`src/rtl/imul_pkg.sv`:
```
// Shared types and constants for the iterative 32-bit multiplier.
// The state encoding is fixed so that the unused code 2'd3 can be recovered explicitly.
package imul_pkg;

  localparam int unsigned IMUL_W     = 32;
  localparam int unsigned IMUL_NITER = 32;
  localparam int unsigned IMUL_CW    = $clog2(IMUL_NITER);

  typedef enum logic [1:0] {
    IMUL_IDLE = 2'd0,
    IMUL_CALC = 2'd1,
    IMUL_DONE = 2'd2
  } imul_state_e;

  function automatic logic imul_last_iter(input logic [IMUL_CW-1:0] cnt);
    return cnt == IMUL_CW'(IMUL_NITER - 1);
  endfunction

endpackage

```
`src/rtl/imul_seq_32b_if.sv`:
```
// Operand and product val/rdy streams of the multiplier.
// The master side produces operands and consumes products; the slave side is the unit.
interface imul_seq_32b_if;
  import imul_pkg::*;

  logic              istream_val;
  logic              istream_rdy;
  logic [IMUL_W-1:0] in0;
  logic [IMUL_W-1:0] in1;
  logic              ostream_val;
  logic              ostream_rdy;
  logic [IMUL_W-1:0] prod;

  modport master (
    output istream_val, in0, in1, ostream_rdy,
    input  istream_rdy, ostream_val, prod
  );

  modport slave (
    input  istream_val, in0, in1, ostream_rdy,
    output istream_rdy, ostream_val, prod
  );

endinterface

```
`src/rtl/Adder_32b_GL.sv`:
```
// 32-bit gate-level ripple adder; the multiplier's only arithmetic resource.
// The carry out of bit 31 is dropped, so sums wrap modulo 2^32.
module Adder_32b_GL (
  input  logic [31:0] in0,
  input  logic [31:0] in1,
  input  logic        cin,
  output logic [31:0] out
);

  always_comb begin
    logic c;
    logic p;
    out = '0;
    c   = cin;
    for (int i = 0; i < 32; i++) begin
      p      = in0[i] ^ in1[i];
      out[i] = p ^ c;
      c      = (in0[i] & in1[i]) | (p & c);
    end
  end

endmodule

```
`src/rtl/imul_seq_32b.sv`:
```
// Iterative shift-and-add multiplier returning the low 32 bits of in0*in1.
// One adder is reused over exactly 32 iterations; there is no early exit.
//
//   state     | meaning
//   ----------+-------------------------------------------------------
//   IMUL_IDLE | ready for an operand pair; prod holds the last result
//   IMUL_CALC | one add/shift iteration per cycle, 32 cycles
//   IMUL_DONE | product valid, held until the consumer takes it
module imul_seq_32b
  import imul_pkg::*;
(
  input  logic           clk,
  input  logic           rst,
  imul_seq_32b_if.slave  io
);

  imul_state_e        state_q, state_d;
  logic [IMUL_CW-1:0] count_q, count_d;
  logic [IMUL_W-1:0]  a_q, a_d;
  logic [IMUL_W-1:0]  b_q, b_d;
  logic [IMUL_W-1:0]  result_q, result_d;
  logic [IMUL_W-1:0]  sum;

  logic in_idle;
  logic in_calc;
  logic in_done;
  logic accept;
  logic result_en;

  Adder_32b_GL u_adder (
    .in0 (result_q),
    .in1 (a_q),
    .cin (1'b0),
    .out (sum)
  );

  // Control: next state, iteration counter and handshake decode.
  always_comb begin
    state_d = state_q;
    count_d = count_q;
    in_idle = 1'b0;
    in_calc = 1'b0;
    in_done = 1'b0;
    case (state_q)
      IMUL_IDLE: begin
        in_idle = 1'b1;
        if (io.istream_val) begin
          count_d = '0;
          state_d = IMUL_CALC;
        end
      end
      IMUL_CALC: begin
        in_calc = 1'b1;
        count_d = count_q + 1'b1;
        if (imul_last_iter(count_q)) begin
          state_d = IMUL_DONE;
        end
      end
      IMUL_DONE: begin
        in_done = 1'b1;
        if (io.ostream_rdy) begin
          state_d = IMUL_IDLE;
        end
      end
      default: begin
        state_d = IMUL_IDLE;
      end
    endcase
  end

  assign accept    = in_idle & io.istream_val;
  assign result_en = in_calc & b_q[0];

  // Datapath: operand shift registers and the accumulating result register.
  always_comb begin
    a_d      = a_q;
    b_d      = b_q;
    result_d = result_q;
    if (accept) begin
      a_d      = io.in0;
      b_d      = io.in1;
      result_d = '0;
    end else if (in_calc) begin
      a_d = a_q << 1;
      b_d = b_q >> 1;
      if (result_en) begin
        result_d = sum;
      end
    end
  end

  always_ff @(posedge clk) begin
    if (rst) begin
      state_q  <= IMUL_IDLE;
      count_q  <= '0;
      a_q      <= '0;
      b_q      <= '0;
      result_q <= '0;
    end else begin
      state_q  <= state_d;
      count_q  <= count_d;
      a_q      <= a_d;
      b_q      <= b_d;
      result_q <= result_d;
    end
  end

  assign io.istream_rdy = in_idle;
  assign io.ostream_val = in_done;
  assign io.prod        = result_q;

endmodule

```
`src/flat_wrapper.sv`:
```
// flat-port wrapper written by rule: the top's interface ports become plain ports
module imul_seq_32b_flat import imul_pkg::*;
  (clk, rst, io_istream_val, io_in0, io_in1, io_ostream_rdy, io_istream_rdy, io_ostream_val, io_prod);
  imul_seq_32b_if io_i ();
  input  logic clk;
  input  logic rst;
  input wire logic [$bits(io_i.istream_val)-1:0] io_istream_val;
  input wire logic [$bits(io_i.in0)-1:0] io_in0;
  input wire logic [$bits(io_i.in1)-1:0] io_in1;
  input wire logic [$bits(io_i.ostream_rdy)-1:0] io_ostream_rdy;
  output wire logic [$bits(io_i.istream_rdy)-1:0] io_istream_rdy;
  output wire logic [$bits(io_i.ostream_val)-1:0] io_ostream_val;
  output wire logic [$bits(io_i.prod)-1:0] io_prod;
  assign io_i.istream_val = io_istream_val;
  assign io_i.in0 = io_in0;
  assign io_i.in1 = io_in1;
  assign io_i.ostream_rdy = io_ostream_rdy;
  assign io_istream_rdy = io_i.istream_rdy;
  assign io_ostream_val = io_i.ostream_val;
  assign io_prod = io_i.prod;
  imul_seq_32b u_core (.clk(clk), .rst(rst), .io(io_i));
endmodule
```
`config.mk`:
```
export PLATFORM = asap7
export DESIGN_NAME = imul_seq_32b_flat
export DESIGN_NICKNAME = d
export VERILOG_FILES = /design/src/rtl/imul_pkg.sv /design/src/rtl/imul_seq_32b_if.sv /design/src/rtl/Adder_32b_GL.sv /design/src/rtl/imul_seq_32b.sv /design/src/flat_wrapper.sv
export SDC_FILE = /design/constraint.sdc
export NUM_CORES = 1
export LEC_CHECK = 0
export BUFFER_PORTS_ARGS = -buffer_cell BUFx2_ASAP7_75t_R
export CAP_MARGIN = 20
export CORE_MARGIN = 0.75
export CORE_UTILIZATION = 30
export CORNER = WC
export DETAILED_ROUTE_END_ITERATION = 10
export PLACE_DENSITY_LB_ADDON = 0.1
export SLEW_MARGIN = 15
export SYNTH_ARGS = -nofsm -noshare
export SYNTH_HDL_FRONTEND = slang
export SYNTH_SLANG_ARGS = --single-unit
```
`constraint.sdc`:
```
# times in ps, capacitances in fF
create_clock -name clk -period 2550 [get_ports clk]
set_input_delay 127.5 -clock clk [delete_from_list [all_inputs] [get_ports clk]]
set_output_delay 127.5 -clock clk [all_outputs]
set_load 5 [all_outputs]
```
==> results.json, run 1 <==
{
  "status": "finished, final reports clean",
  "nets": 745,
  "peakVddDrop_mv": 0.3595,
  "setup_viol": 0,
  "required_ps": 2628,
  "finalClockSkew_ps": 7.857,
  "cp_num_buf_inv": 28,
  "power_density_nw_per_um2": 1009,
  "path_max_fanout": 4,
  "post_cts_resized": 0,
  "insertedDiodeCount": 0,
  "critPathMaxStageDelay_ps": 103,
  "placed_cell_area_um2": 84.61,
  "cts_buffers": 9,
  "min_period_ps": 2280,
  "grt-ovfl-total": 0,
  "syn2layout_area_growth_pct": 10.83,
  "syn_nets": 698,
  "netlist_instances": 600,
  "gp_congestion": 0.5028,
  "worstSetupStartpointType": "flop",
  "clockBufferDepth": 2,
  "end_kind": "flop",
  "post_drt_wl_per_cell_um": 2.063,
  "vias": 5145,
  "cts_tree": "built",
  "drc_errors": 0,
  "path_delay_family": "adder cells",
  "port_buffers": 101,
  "startpoint": "u_core.a_q[0]",
  "hold_violations": 0,
  "core_area_um2": 263.3,
  "grt_pass1_wl_um": 2555,
  "ys_warn_count": 1,
  "die_x_um": 17.77,
  "initialDrtViolationCount": 120,
  "grtUsageTotal_pct": 6.266,
  "path_class": "reg -> reg",
  "rsz0062_at_grt": "false",
  "hp-class": "in -> reg",
  "synth_seq_cells": 103,
  "cp_slowest_cell": "DFFHQNx1",
  "dr.pass1.iters": 4,
  "ys_types": 29,
  "slew_headroom_pct": 31.25,
  "routed_wl_um": 1593,
  "grt_max_degree": 40,
  "antenna_left": 0,
  "drive_gt1_share_pct": 43.25,
  "synth-compound-area-share_pct": 21.41,
  "synth_comb_area_leader": "compound AO/OA/AOI/OAI gates",
  "grt_pass1_vias": 5047,
  "cp_common_cell": "FAx1",
  "clk_latency_ps": 100,
  "num-fill-cells": 1279,
  "die_area_um2": 315.7,
  "finalSetupTns_ps": 0,
  "die_y_um": 17.77,
  "synth_adder_area_share_pct": 7.712,
  "synth_xor_area_share_pct": 0.4040,
  "total_power_w": 0.00008882,
  "via_per_inst": 6.665,
  "initial_core_util_pct": 30.16,
  "htree_levels": 3,
  "hold_path.startpoint": "io_in0[0]",
  "cts_root_buf": "BUFx4",
  "fin_area_um2": 88.00,
  "synthesis.area_um2": 79.40,
  "cts_sinks": 103,
  "ys_seq_area_share_pct": 37.83,
  "period_share_pct": 89.39,
  "timing.max_cap.violations": 0,
  "hpwl_um": 1065,
  "fmax_mhz": 438.7,
  "drv_slew": 0,
  "r2r-start": "u_core.a_q[0]",
  "layout_commonest_cell": "BUFx2",
  "syn_avg_cell_area_um2": 0.1323,
  "cts_setup_buffers": 0,
  "tightest_slew_ps": 220.0,
  "boundaryPins": 102,
  "arrival_ps": 2358,
  "cts_hold_buf": 0,
  "core.rowCount": 60,
  "final_cell_mix": "BUFx2, DFFHQNx1, INVx1, NAND2x1, OA222x2",
  "yosys.area_share.simple_pct": 19.21,
  "p_leak_nw": 1066,
  "clk_transition_reported_paths_ps": 46
}
[report_power, final]
part | internal, W | switching [W]
combinational | 0.00000650 | 0.00000801
clock | 0.0000189 | 0.0000135
sequential | 0.0000400 | 0.000000905
total | 0.0000654 | 0.0000224
[final timing paths]
path | slack [ps] | depth (start not counted) | to
min reg2reg | 99 | 2 | u_core.b_q[18]
max reg2reg | 270 | 62 | u_core.io.prod[31]
max | 270 | 62 | u_core.io.prod[31]
min | 61 | 3 | u_core.a_q[0]
[tightest hold or removal path: stages]
cell and delay, ps:
BUFx2 25, NAND2x1 19, AOI21x1 14
[sequential cells by signal (all words and copies together), names as in the netlist]
| register | count |
|---|---|
| u_core.a_q | 32 |
| u_core.b_q | 32 |
| u_core.count_q | 5 |
| u_core.io.prod | 32 |
| u_core.state_q | 2 |
[final cells by class]
cell class | count | area, µm² | area share, %
clock buffer | 14 | 2.872 | 3.264
sequential | 103 | 30.03 | 34.13
inverter | 99 | 4.374 | 4.970
multi-input combinational | 323 | 38.71 | 43.99
timing repair buffer | 111 | 8.340 | 9.476
clock inverter | 2 | 0.1750 | 0.1988
tap | 120 | 3.499 | 3.976
[synthesized netlist by cell type]
library cell / count / area share (%)
XNOR2x2: 2 / 0.40
OR3x1: 7 / 0.77
OR2x2: 1 / 0.11
NAND2x1: 65 / 7.2
NOR2x1: 19 / 2.1
AND4x1: 1 / 0.13
AND2x2: 32 / 3.5
NOR2x2: 20 / 3.7
BUFx3: 3 / 0.33
AND3x1: 7 / 0.77
AND3x4: 1 / 0.26
AO32x1: 30 / 4.4
BUFx12f: 2 / 0.66
BUFx2: 64 / 5.9
OA211x2: 30 / 4.4
AOI21x1: 2 / 0.29
OA21x2: 32 / 4.1
AO21x1: 2 / 0.22
FAx1: 30 / 7.7
DFFHQNx1: 103 / 38
INVx2: 1 / 0.073
BUFx6f: 6 / 1.1
AOI211x1: 1 / 0.22
OAI21x1: 2 / 0.29
OR4x1: 4 / 0.51
OA222x2: 33 / 7.3
INVx1: 98 / 5.4
AO221x1: 1 / 0.18
NAND3x1: 1 / 0.20
[cells by family after synthesis]
| family | count (synthesis) |
|---|---|
| adders and majority gates | 30 |
| AOI/OAI and AO/OA | 133 |
| DFF | 103 |
| buffers and inverters | 174 |
| xor gates and xnor gates | 2 |
| and+or+nand+nor | 158 |
[routing by layer]
layer  part of all wire (%)  GRT usage (%)  routed length (µm)  vias up
M4                      7.0          2.190                 111       60
M2                       43          14.67                 691     2858
M1                        -              -                   -     2014
M5                      3.1          2.027                  49        0
M6                        0              0                   0        0
M3                       47          11.89                 741      213
M7                        0              0                   0        -
[metrics by stage]
step / util (%) / setup slack (ps) / hold slack (ps) / std cells
floorplan: - / 259.9 / 101.3 / 600
global placement: 32.13 / 242.9 / 104.1 / 754
detailed placement: 32.13 / 238.5 / 103.2 / 754
CTS: 33.29 / 225.3 / 57.51 / 770
global route: 33.42 / 102.0 / 53.75 / 772
finish: 33.42 / 270.4 / 61.28 / 772
No activity file was read; power rests on OpenSTA's default activity.
==> run 2, diff against run 1 <==
--- a/config.mk
+++ b/config.mk
@@ -5,14 +5,15 @@
 export SDC_FILE = /design/constraint.sdc
 export NUM_CORES = 1
 export LEC_CHECK = 0
-export BUFFER_PORTS_ARGS = -buffer_cell BUFx2_ASAP7_75t_R
 export CAP_MARGIN = 20
 export CORE_MARGIN = 0.75
 export CORE_UTILIZATION = 30
 export CORNER = WC
 export DETAILED_ROUTE_END_ITERATION = 10
+export DONT_BUFFER_PORTS = 1
 export PLACE_DENSITY_LB_ADDON = 0.1
 export SLEW_MARGIN = 15
 export SYNTH_ARGS = -nofsm -noshare
 export SYNTH_HDL_FRONTEND = slang
 export SYNTH_SLANG_ARGS = --single-unit
+export TNS_END_PERCENT = 10
==> run 2 against run 1 <==
Sequential power barely moved. Die area did not move. Core utilization down 3.3 points. Global-route usage decreased by 0.16 points. Sequential share of layout area rose by 3.7 points. Clock power shrank 26%. Clock skew shrank 0.72 ps. First-iteration DRC count down 37%. Via count decreased by 7.4%.
==> results.json, run 2 (synthesized netlist as in run 1, its figures left out) <==
{
  "grt-ovfl-total": 0,
  "core_area_um2": 263.3,
  "nets": 643,
  "clk_latency_ps": 97,
  "grt_pass1_vias": 4552,
  "path_max_fanout": 4,
  "drive_gt1_share_pct": 32.60,
  "required_ps": 2628,
  "die_area_um2": 315.7,
  "drv_slew": 0,
  "cp_slowest_cell": "DFFHQNx1",
  "die_x_um": 17.77,
  "antenna_left": 0,
  "fmax_mhz": 421.9,
  "end_kind": "flop",
  "min_period_ps": 2370,
  "num-fill-cells": 1203,
  "core.rowCount": 60,
  "power_density_nw_per_um2": 975.3,
  "grt_pass1_wl_um": 2441,
  "period_share_pct": 92.94,
  "critPathMaxStageDelay_ps": 106,
  "cts_setup_buffers": 0,
  "port_buffers": 0,
  "gp_congestion": 0.5032,
  "finalSetupTns_ps": 0,
  "via_per_inst": 7.123,
  "post_drt_wl_per_cell_um": 2.350,
  "rsz0062_at_grt": "false",
  "multi_input_area_um2": 38.71,
  "grt_max_degree": 66,
  "path_class": "reg -> reg",
  "cts_tree": "built",
  "vias": 4765,
  "register_area_um2": 30.03,
  "timing.max_cap.violations": 0,
  "final_cell_mix": "DFFHQNx1, INVx1, NAND2x1, OA222x2",
  "cts_hold_buf": 0,
  "p_leak_nw": 895.0,
  "tightest_slew_ps": 218.6,
  "clockBufferDepth": 2,
  "layout_commonest_cell": "DFFHQNx1",
  "peakVddDrop_mv": 0.2500,
  "insertedDiodeCount": 0,
  "worstSetupStartpointType": "flop",
  "arrival_ps": 2448,
  "cts_sinks": 103,
  "cts_root_buf": "BUFx4",
  "hp-class": "in -> reg",
  "dr.pass1.iters": 4,
  "status": "finished, final reports clean",
  "grtUsageTotal_pct": 6.110,
  "htree_levels": 3,
  "initialDrtViolationCount": 76,
  "drc_errors": 0,
  "hold_violations": 0,
  "slew_headroom_pct": 31.68,
  "routed_wl_um": 1572,
  "die_y_um": 17.77,
  "initial_core_util_pct": 30.16,
  "hpwl_um": 1016,
  "clk_transition_reported_paths_ps": 46,
  "syn2layout_area_growth_pct": -0.07380,
  "cts_buffers": 9,
  "boundaryPins": 102,
  "setup_viol": 0,
  "finalClockSkew_ps": 7.132,
  "total_power_w": 0.00007738,
  "post_cts_resized": 0,
  "cp_common_cell": "FAx1"
}
-- run 2: critical path: cells and delay by family, from the launching register on --
kind	cells	cell delay (ps)
AND/OR/NAND/NOR	2	77
flip-flops	1	106
AO/OA/AOI/OAI	1	32
XOR/XNOR	1	55
adder cells (fa/ha/maj)	30	1184
buffers and inverters	28	891
-- run 2: final cells by class --
type / count / share of cell area, %
tap: 120 / 4.410
clock inverter: 1 / 0.09188
timing repair buffer: 9 / 0.9372
multi-input combinational: 323 / 48.79
clock buffer: 14 / 2.407
sequential: 103 / 37.85
inverter: 99 / 5.513
-- run 2: per-stage QoR --
stage / setup slack (ps) / cells / area, µm² / hold WS, ps / utilization (%)
2_1_floorplan: 259.9 / 600 / 79.40 / 101.3 / -
3_5_place_dp: 114.0 / 651 / 77.06 / 104.3 / 29.26
4_1_cts: 101.5 / 666 / 79.04 / 11.85 / 30.02
6_report: 179.9 / 669 / 79.34 / 18.16 / 30.13
5_1_grt: 4.457 / 669 / 79.34 / 9.952 / 30.13
3_3_place_gp: 111.6 / 651 / 77.06 / 104.0 / 29.26
-- run 2: power by group --
group	leakage, nW	switching, W	total [W]	internal [W]
sequential	272	0.000000909	0.0000412	0.0000400
combinational	587	0.00000651	0.0000123	0.00000519
clock	36.2	0.0000125	0.0000239	0.0000114
-- run 2: final timing paths --
check | from | end | slack (ps) | cells after the start
worst max-delay path | u_core.a_q[0] | u_core.io.prod[31] | 180 | 62
worst max register to register | u_core.a_q[0] | u_core.io.prod[31] | 180 | 62
worst min-delay path | rst | u_core.b_q[7] | 18 | 1
worst min register to register | u_core.b_q[14] | u_core.b_q[13] | 100 | 2
-- run 2: layer usage --
layer  wire length [µm]  global-route usage, %
M2                  656                  13.86
M7                    0                      0
M5                   60                  1.925
M6                    0                      0
M3                  692                  11.04
M4                  162                  3.383
